**src/rtl/calc_pkg.sv**
```systemverilog
// -----------------------------------------------------------------------------
// calc_pkg
// Shared definitions for the calculator display path.
//   state_e        : IDLE / SHIFT / DONE sequencing of the BCD converter
//   BCD_NIBBLE     : bits per BCD digit
//   BCD_ADJ_THRESH : nibble value at or above which shift-add-3 adds 3
//   max_decimal()  : largest value displayable with a given digit count
// -----------------------------------------------------------------------------
package calc_pkg;

   typedef enum logic [1:0] {
      IDLE  = 2'd0,
      SHIFT = 2'd1,
      DONE  = 2'd2
   } state_e;

   localparam int BCD_NIBBLE     = 4;
   localparam int BCD_ADJ_THRESH = 5;

   // 10^digits - 1, evaluated at elaboration time for the overflow compare.
   function automatic int max_decimal(input int digits);
      int r;
      r = 1;
      for (int i = 0; i < digits; i++) begin
         r = r * 10;
      end
      return r - 1;
   endfunction

endpackage : calc_pkg

```
**src/rtl/bcd_convert_seq_if.sv**
```systemverilog
// -----------------------------------------------------------------------------
// bcd_convert_seq_if
// Request / result bundle between operation_ctrl (master) and the sequential
// binary-to-BCD converter (slave).
//   start    : conversion request (master -> slave)
//   bin_in   : unsigned binary magnitude, IN_W bits
//   neg_in   : sign of the result
//   busy     : conversion in progress
//   done     : one-cycle completion pulse
//   bcd_out  : packed BCD digits, digit 0 in bits [3:0]
//   neg_out  : captured sign, held with bcd_out
//   overflow : captured magnitude exceeded 10^DIGITS-1
// -----------------------------------------------------------------------------
interface bcd_convert_seq_if #(
   parameter int IN_W   = 14,
   parameter int DIGITS = 4
);
   import calc_pkg::*;

   logic                           start;
   logic [IN_W-1:0]                bin_in;
   logic                           neg_in;
   logic                           busy;
   logic                           done;
   logic [DIGITS*BCD_NIBBLE-1:0]   bcd_out;
   logic                           neg_out;
   logic                           overflow;

   modport master (
      output start, bin_in, neg_in,
      input  busy, done, bcd_out, neg_out, overflow
   );

   modport slave (
      input  start, bin_in, neg_in,
      output busy, done, bcd_out, neg_out, overflow
   );

endinterface : bcd_convert_seq_if

```
**src/rtl/bcd_convert_seq_add3.sv**
```systemverilog
// -----------------------------------------------------------------------------
// bcd_add3
// Combinational shift-add-3 nibble correction: a BCD digit that would reach
// 10 or more after the next left shift is pre-biased by +3 so the shift
// carries cleanly into the next digit.
//   nib_i : BCD nibble before correction
//   nib_o : corrected nibble (nib_i >= 5 ? nib_i + 3 : nib_i)
// -----------------------------------------------------------------------------
module bcd_add3
   import calc_pkg::*;
(
   input  logic [BCD_NIBBLE-1:0] nib_i,
   output logic [BCD_NIBBLE-1:0] nib_o
);

   assign nib_o = (nib_i >= BCD_NIBBLE'(BCD_ADJ_THRESH))
                ? nib_i + BCD_NIBBLE'(3)
                : nib_i;

endmodule : bcd_add3

```
**src/rtl/bcd_convert_seq.sv**
```systemverilog
// -----------------------------------------------------------------------------
// bcd_convert_seq
// Sequential binary-to-BCD converter (double dabble) feeding the per-digit
// seven-segment decoders. One conversion per accepted start; the result,
// sign and overflow flag are held stable between done pulses so the display
// never sees intermediate shift values.
//   clk : system clock, rising edge
//   rst : asynchronous active-low reset
//   bus : bcd_convert_seq_if.slave (start/bin_in/neg_in in,
//         busy/done/bcd_out/neg_out/overflow out)
// Latency: start accepted at edge N -> busy in cycles N+1..N+IN_W,
//          done in cycle N+IN_W+1.
// -----------------------------------------------------------------------------
module bcd_convert_seq
   import calc_pkg::*;
#(
   parameter int IN_W   = 14,
   parameter int DIGITS = 4
) (
   input  logic                 clk,
   input  logic                 rst,
   bcd_convert_seq_if.slave     bus
);

   localparam int BCD_W = DIGITS * BCD_NIBBLE;
   localparam int SR_W  = BCD_W + IN_W;
   localparam int CNT_W = $clog2(IN_W + 1);

   // Values above this are shown as all nines with the overflow flag set.
   localparam logic [IN_W-1:0]  MAX_DEC   = IN_W'(max_decimal(DIGITS));
   localparam logic [BCD_W-1:0] ALL_NINES = {DIGITS{4'h9}};

   // ---------------------------------------------------------------------------
   // State
   // ---------------------------------------------------------------------------
   state_e              state_q,   state_d;
   logic [SR_W-1:0]     sr_q,      sr_d;       // {BCD digits, binary remainder}
   logic [CNT_W-1:0]    cnt_q,     cnt_d;      // shifts still to perform
   logic                neg_cap_q, neg_cap_d;  // sign captured at acceptance
   logic                ovf_cap_q, ovf_cap_d;  // overflow captured at acceptance
   logic [BCD_W-1:0]    bcd_q,     bcd_d;      // displayed result
   logic                neg_q,     neg_d;
   logic                ovf_q,     ovf_d;

   // ---------------------------------------------------------------------------
   // Shift-add-3 datapath: correct every BCD nibble, then shift left by one.
   // ---------------------------------------------------------------------------
   logic [BCD_W-1:0]    adj_bcd;
   logic [SR_W-1:0]     sr_adj;
   logic [SR_W-1:0]     sr_shift;

   for (genvar d = 0; d < DIGITS; d++) begin : g_add3
      bcd_add3 u_add3 (
         .nib_i (sr_q[IN_W + d*BCD_NIBBLE +: BCD_NIBBLE]),
         .nib_o (adj_bcd[d*BCD_NIBBLE +: BCD_NIBBLE])
      );
   end

   assign sr_adj   = {adj_bcd, sr_q[IN_W-1:0]};
   // The bit shifted out of the top only matters for inputs above MAX_DEC,
   // and those are replaced by ALL_NINES anyway.
   assign sr_shift = sr_adj << 1;

   // ---------------------------------------------------------------------------
   // Next-state logic
   // ---------------------------------------------------------------------------
   always_comb begin
      // NOTE: every _d gets its hold value first so no path leaves a variable
      // unassigned, which would otherwise infer a latch.
      state_d   = state_q;
      sr_d      = sr_q;
      cnt_d     = cnt_q;
      neg_cap_d = neg_cap_q;
      ovf_cap_d = ovf_cap_q;
      bcd_d     = bcd_q;
      neg_d     = neg_q;
      ovf_d     = ovf_q;

      unique case (state_q)
         // IDLE and DONE accept a request identically; DONE accepting it gives
         // back-to-back conversions with no idle gap.
         IDLE, DONE: begin
            state_d = IDLE;
            if (bus.start) begin
               state_d   = SHIFT;
               sr_d      = {{BCD_W{1'b0}}, bus.bin_in};
               cnt_d     = CNT_W'(IN_W);
               neg_cap_d = bus.neg_in;
               ovf_cap_d = (bus.bin_in > MAX_DEC);
            end
         end

         SHIFT: begin
            sr_d  = sr_shift;
            cnt_d = cnt_q - CNT_W'(1);
            if (cnt_q == CNT_W'(1)) begin
               // Final shift: publish the result so it is already valid in
               // the DONE cycle, where done is asserted.
               state_d = DONE;
               bcd_d   = ovf_cap_q ? ALL_NINES : sr_shift[SR_W-1 -: BCD_W];
               neg_d   = neg_cap_q;
               ovf_d   = ovf_cap_q;
            end
         end

         default: begin
            state_d = IDLE;
         end
      endcase
   end

   // ---------------------------------------------------------------------------
   // State register
   // ---------------------------------------------------------------------------
   always_ff @(posedge clk or negedge rst) begin
      if (!rst) begin
         state_q   <= IDLE;
         sr_q      <= '0;
         cnt_q     <= '0;
         neg_cap_q <= 1'b0;
         ovf_cap_q <= 1'b0;
         bcd_q     <= '0;
         neg_q     <= 1'b0;
         ovf_q     <= 1'b0;
      end else begin
         // NOTE: non-blocking assignments so every register samples the
         // values from before this edge, independent of statement order.
         state_q   <= state_d;
         sr_q      <= sr_d;
         cnt_q     <= cnt_d;
         neg_cap_q <= neg_cap_d;
         ovf_cap_q <= ovf_cap_d;
         bcd_q     <= bcd_d;
         neg_q     <= neg_d;
         ovf_q     <= ovf_d;
      end
   end

   // ---------------------------------------------------------------------------
   // Outputs
   // ---------------------------------------------------------------------------
   assign bus.busy     = (state_q == SHIFT);
   assign bus.done     = (state_q == DONE);
   assign bus.bcd_out  = bcd_q;
   assign bus.neg_out  = neg_q;
   assign bus.overflow = ovf_q;

endmodule : bcd_convert_seq

```
**src/flat_wrapper.sv**
```systemverilog
// flat-port wrapper written by rule: the top's interface ports become plain ports
module bcd_convert_seq_flat import calc_pkg::*;
#(
   parameter int IN_W   = 14,
   parameter int DIGITS = 4
)
  (clk, rst, bus_start, bus_bin_in, bus_neg_in, bus_busy, bus_done, bus_bcd_out, bus_neg_out, bus_overflow);
  bcd_convert_seq_if #(.IN_W(IN_W), .DIGITS(DIGITS)) bus_i ();
  input  logic clk;
  input  logic rst;
  input wire logic [$bits(bus_i.start)-1:0] bus_start;
  input wire logic [$bits(bus_i.bin_in)-1:0] bus_bin_in;
  input wire logic [$bits(bus_i.neg_in)-1:0] bus_neg_in;
  output wire logic [$bits(bus_i.busy)-1:0] bus_busy;
  output wire logic [$bits(bus_i.done)-1:0] bus_done;
  output wire logic [$bits(bus_i.bcd_out)-1:0] bus_bcd_out;
  output wire logic [$bits(bus_i.neg_out)-1:0] bus_neg_out;
  output wire logic [$bits(bus_i.overflow)-1:0] bus_overflow;
  assign bus_i.start = bus_start;
  assign bus_i.bin_in = bus_bin_in;
  assign bus_i.neg_in = bus_neg_in;
  assign bus_busy = bus_i.busy;
  assign bus_done = bus_i.done;
  assign bus_bcd_out = bus_i.bcd_out;
  assign bus_neg_out = bus_i.neg_out;
  assign bus_overflow = bus_i.overflow;
  bcd_convert_seq #(.IN_W(IN_W), .DIGITS(DIGITS)) u_core (.clk(clk), .rst(rst), .bus(bus_i));
endmodule
```
**config.mk**
```make
export PLATFORM = ihp-sg13g2
export DESIGN_NAME = bcd_convert_seq_flat
export DESIGN_NICKNAME = d
export VERILOG_FILES = /design/src/rtl/calc_pkg.sv /design/src/rtl/bcd_convert_seq_if.sv /design/src/rtl/bcd_convert_seq_add3.sv /design/src/rtl/bcd_convert_seq.sv /design/src/flat_wrapper.sv
export SDC_FILE = /design/constraint.sdc
export NUM_CORES = 1
export LEC_CHECK = 0
export ABC_AREA = 1
export BUFFER_PORTS_ARGS = -buffer_cell sg13g2_buf_1
export CAP_MARGIN = 0
export CORE_MARGIN = 20
export CORE_UTILIZATION = 43
export CTS_CLUSTER_DIAMETER = 80
export DETAILED_ROUTE_END_ITERATION = 8
export PLACE_DENSITY = 0.67
export SETUP_SLACK_MARGIN = 0.1
export SYNTH_ARGS = -nofsm -noshare
export SYNTH_HDL_FRONTEND = slang
export SYNTH_SLANG_ARGS = --single-unit
export TNS_END_PERCENT = 100
```
**constraint.sdc**
```tcl
create_clock -name clk -period 1.1 [get_ports clk]
set_clock_uncertainty 0.2 [all_clocks]
set_input_delay 0.11 -clock clk [delete_from_list [all_inputs] [get_ports clk]]
set_output_delay 0.11 -clock clk [all_outputs]
set_load 0.02 [all_outputs]
```
* Word level (Yosys, flattened, before mapping) *
Cells that the tools add are included.

cells by class
  $add $sub $neg = 5
  order comparisons = 5
  equal/unequal tests = 5
  multiplexer cells = 12
  reductions and logical operators = 6

operators with widths
  cell                  number
  $pmux 30 s2           1
  $mux 30               1
  $ge 4x3->1 const B    4
  $mux 16               1
  $mux 4                4
  $gt 14x14->1 const B  1
  $add 4x2->4 const B   3
  $pmux 4 s2            1
  $reduce_and 2->1      3
  $eq 4x1->1 const B    1
  $pmux 2 s2            1
  $sub 4x1->4 const B   1
  $add 3x2->3 const B   1
  $mux 3                1
  $eq 2x1->1 const B    1
  $eq 2x2->1 const B    1
  $logic_not 2->1       1
  $mux 2                1
  $ne 2x1->1 const B    1
  $ne 2x2->1 const B    1
  $reduce_bool 2->1     1
  $reduce_or 2->1       1
  $mux 1                1

word-level totals
  register bits after elaboration = 56
  input bits = 18
  output and inout port bits = 20
  word-level logic and storage cells = 41

* Longest topological paths before layout *
  depth after elaboration = 4
  gate-level depth with buffers = 9
  mapped depth without buffers = 9

* Hierarchy *
A second synthesis with hierarchy kept.

second synthesis, totals
  cell total of the unflattened synthesis = 331
  area, all modules = 5116.6 um2

by module, submodules not included
  module           instances  cells an instance  area each (um2)  sequential area each (um2)
  bcd_convert_seq  1          275                4579.5           2743.4
  bcd_add3         4          14                 134.3            0.0

* Worst setup path before layout *
No wires, ideal clock.

  path kind = register -> register
  start = register u_core.state_q[0]
  end = register u_core.sr_q[11]
  library setup time = 128 ps
  arrival time = 755 ps
  required time = 772 ps
  path slack = 17 ps
  stages on the path, launching flop included = 7
  path buffers = 2
  period minus slack after synthesis = 1083 ps
  path through = dfrbpq_1 > inv_2 > nor2_2 > buf_4 > buf_1 > a22oi_1 > o21ai_1

between the ends
  elaborated cells between the ends (all ways) = 8
  those cells by class = eq/ne (3); mux (1); reduce/logical (4)

RTL lines
  item                                line                    RTL
  from (decl)                         bcd_convert_seq.sv:36   state_e state_q, state_d;
  from (signal assigned)              bcd_convert_seq.sv:128  state_q <= state_d;
  $eq 2x1->1 (*)                      --
  via bus_busy                        flat_wrapper.sv:14      output wire logic [$bits(bus_i.busy)-1:0] bus_busy;
  $reduce_bool 2->1 (no source line)  --
  $reduce_and 2->1 (no source line)   --
  to (signal assigned)                bcd_convert_seq.sv:129  sr_q <= sr_d;
  to (decl)                           bcd_convert_seq.sv:37   logic [SR_W-1:0] sr_q, sr_d;

Mark *: on every way through the listed nets, which the timed path passes. The rest lies on a longest branch.
A chain may end at the register's enable or synchronous reset.

* Worst setup path in the final report *
  start = register u_core.state_q[0]
  end = register u_core.sr_q[21]

between the ends
  cells in the longest elaborated chain, start to end = 4
  elaborated cells between the ends (all ways) = 8
  those cells by class = eq/ne (3); mux (1); reduce/logical (4)

ends and longest elaborated chain
  item                                                                     line                   RTL
  $eq 2x2->1 / $logic_not 2->1 (equally long branches)                     bcd_convert_seq.sv:79  unique case (state_q)
  $reduce_or 2->1                                                          bcd_convert_seq.sv:79
  $ne 2x2->1 (no source line) / $reduce_bool 2->1 (equally long branches)  --
  $reduce_and 2->1 (no source line)                                        --

Several ways; a longest one is shown, not always the timed one.

==> results.json <==
{
  "fin_ws_ns": -0.08401,
  "clock.fmax_mhz": 844.6,
  "syn-num-nets": 294,
  "ys.flop_type": "dfrbpq_1",
  "drv_fanout": 0,
  "syn2layout_area_growth_pct": 36.83,
  "ys_seq_area_share_pct": 59.44,
  "startpoint_type": "flop",
  "seq_area_um2": 2752,
  "yosys_warnings": 1,
  "finalCritPeriodShare_pct": 107.6,
  "grt_pass1_vias": 2212,
  "violations": "negative hold slack, negative setup slack",
  "drt_iter0_markers": 74,
  "tightest_slew_ns": 0.2033,
  "cp.arrival_ns": 1.09,
  "hold_depth": 4,
  "rows": 26,
  "r2r-start": "u_core.state_q[0]$_DFFE_PN0P_",
  "slew_viol_final": 0,
  "required_ns": 1.01,
  "finalSetupViolations": 51,
  "endpoint": "u_core.sr_q[21]$_DFFE_PN0P_",
  "utilization_pct": 62.27,
  "numCtsBuffers": 9,
  "hold_class": "input port to flop",
  "top_level_ports": 38,
  "fin_crit_ns": 1.184,
  "routed_via_density": 5.443,
  "cp_max_fo": 8,
  "port_buffers": 37,
  "hold_ws_ns": -0.005039,
  "clockBufferDepth": 2,
  "cp-startpoint": "u_core.state_q[0]$_DFFE_PN0P_",
  "numClockSinks": 56,
  "htreeDepth": 3,
  "outcome": "complete, but fails checks",
  "critical_path_class": "flop to flop",
  "r2r_slack_ns": -0.08,
  "syn_avg_cell_area_um2": 16.72,
  "synth_largest_area_cell": "dfrbpq_1",
  "postSynthCellCount": 276,
  "grt_overflow": 0,
  "antenna_found_initial": 0,
  "initial_utilization_pct": 45.51,
  "die_area_um2": 20620,
  "core_area_um2": 10140,
  "die_y_um": 143.6,
  "grt_pass1_wl_mm": 13.76,
  "fillers": 516,
  "dr.pass1.iters": 4,
  "clockRootBuffer": "buf_4",
  "wl_metal4_um": 168,
  "grt_use_total_pct": 6.048,
  "powerDensity_nw_per_um2": 1350,
  "vias": 2177,
  "grt_start_max_net_pins": 9,
  "nWellTaps": 0,
  "power.leakage_nw": 288.0,
  "layout.nets": 413,
  "slew_headroom_pct": 91.89,
  "synth_most_common_cell": "nand2_1",
  "reg2reg_to": "u_core.sr_q[21]$_DFFE_PN0P_",
  "grt_setup_unrepaired": "yes",
  "drive_above_1_share_pct": 23.00,
  "hpwl_mm": 6.303,
  "max_cap_violations": 0,
  "wl_metal3_mm": 3.773,
  "wl_metal2_mm": 5.022,
  "worst_setup_path_end_kind": "flop",
  "yosys-top-cells-area": "dfrbpq_1 59%, nand2_1 11%, o21ai_1 7.3%",
  "synth_seq_cells": 56,
  "dieWidth_um": 143.6,
  "finalWirelength_mm": 8.964,
  "r2r_cells": 9,
  "cts_tree": "built",
  "synth_top_cell_area_share_pct": 59.44,
  "path_clk_slew_ns": 0.05,
  "ir_worst_vdd_mv": 28.89,
  "ys_top_cells_by_count": "71 x nand2_1, 56 x dfrbpq_1, 40 x inv_1, 37 x o21ai_1, 21 x a22oi_1",
  "hold_viol_final": 2,
  "multi_input_area_um2": 1584,
  "synth.distinct_cells": 23,
  "wl_per_cell_um": 22.41,
  "diodes": 0,
  "insertion_delay_ns": 0.24,
  "netlist_area_um2": 4616,
  "route.detailed.drc": 0,
  "detail-route-antenna-nets": 0,
  "globalplace.congestion": 0.5279
}
==> cell type report <==
type	count	share of cell area, %
clock buffer	16	2.873
inverter	45	4.338
multi-input combinational	166	25.08
sequential	56	43.58
timing repair buffer	117	24.13
==> cell usage in the layout, fill, tap and decap left out, types with 2 or more instances in the layout <==
cell           synthesis  final
nand3b_1               3      3
inv_1                 40     39
dfrbpq_2               0      5
dfrbpq_1              56     51
xnor2_1                7      7
a22oi_1               21     21
buf_4                  1     10
a21oi_2                0      2
nand2_2                3     25
dlygate4sd3_1          0     18
nor2_2                 4      5
mux2_1                 2      2
a21oi_1                4      2
buf_1                  3     67
nand2_1               71     49
buf_2                  2     17
nor2_1                 7      6
inv_4                  1      5
buf_8                  3     15
nand3_1                3      3
o21ai_1               37     37
buf_16                 0      6
==> critical path, cell delays in order, from the launching register on <==
cell      delay [ns]
dfrbpq_2        0.21
inv_4           0.03
nor2_2          0.08
buf_2           0.10
inv_4           0.03
buf_1           0.07
buf_2           0.08
buf_8           0.08
buf_16          0.08
o21ai_1         0.09
==> registers in the layout, summed over array words and instances (netlist names) <==
name,count
u_core.bus.neg_out,1
u_core.bus.overflow,1
u_core.neg_cap_q,1
u_core.cnt_q,4
u_core.sr_q,30
u_core.ovf_cap_q,1
u_core.bus.bcd_out,16
u_core.state_q,2
==> routing by layer <==
layer / GRT usage, % / part of all wire [%] / vias up
Metal1: - / - / 1173
Metal2: 15.38 / 56 / 980
Metal3: 9.445 / 42 / 24
Metal4: 0.06897 / 1.9 / 0
Metal5: 0 / 0 / -
==> through the flow <==
step                      TNS [ns]  instances  worst slack, ns  instance area [um^2]  power (mW)
after CTS                   -1.441        389         -0.09022                  6013       8.161
after detailed placement   -0.3655        342         -0.05453                  5169       6.801
final                       -2.703        400         -0.08401                  6316       8.525
after global routing        -5.507        400          -0.1504                  6316       8.989
after floorplan                  0        276          0.02254                  4634       5.995
after global placement           0        342         0.001137                  5169       6.717
==> what timing repair did <==
item / in CTS / in global routing
setup buffers: 16 / 8
setup endpoints to repair: 54 / 58
pin swaps: 19 / 8
hold endpoints to repair: 16 / 4
gates resized for setup: 50 / 27
hold buffers: 15 / 3
cloned: 0 / 0
==> kinds of logic (layout without fill, tap and decap cells) <==
logic type | count (synthesis) | in the layout | share of synthesized area, %
AO/OA/AOI/OAI | 62 | 62 | 13.00
buffers and inverters | 54 | 178 | 8.295
flip-flops | 56 | 56 | 59.44
multiplexers | 2 | 2 | 0.7863
AND/OR/NAND/NOR | 95 | 95 | 16.28
XOR/XNOR | 7 | 7 | 2.202
==> power by group <==
group          total (mW)  internal, mW  switching, mW
Sequential           4.43          4.08          0.350
Combinational        3.29          1.63           1.66
Clock               0.805         0.373          0.432
Total                8.53          6.09           2.44
==> how the worst min path moves through the flow <==
stage                                            start                            endpoint
floorplan                                          rst   u_core.bus.bcd_out[0]$_DFFE_PN0P_
global placement     u_core.bus.bcd_out[5]$_DFFE_PN0P_   u_core.bus.bcd_out[5]$_DFFE_PN0P_
detailed placement  u_core.bus.bcd_out[13]$_DFFE_PN0P_  u_core.bus.bcd_out[13]$_DFFE_PN0P_
CTS                                                rst         u_core.cnt_q[2]$_DFFE_PN0P_
global route                                 bus_start       u_core.state_q[0]$_DFFE_PN0P_
finish                                       bus_start       u_core.state_q[0]$_DFFE_PN0P_
Note: power is estimated with default switching activity, not from simulation.
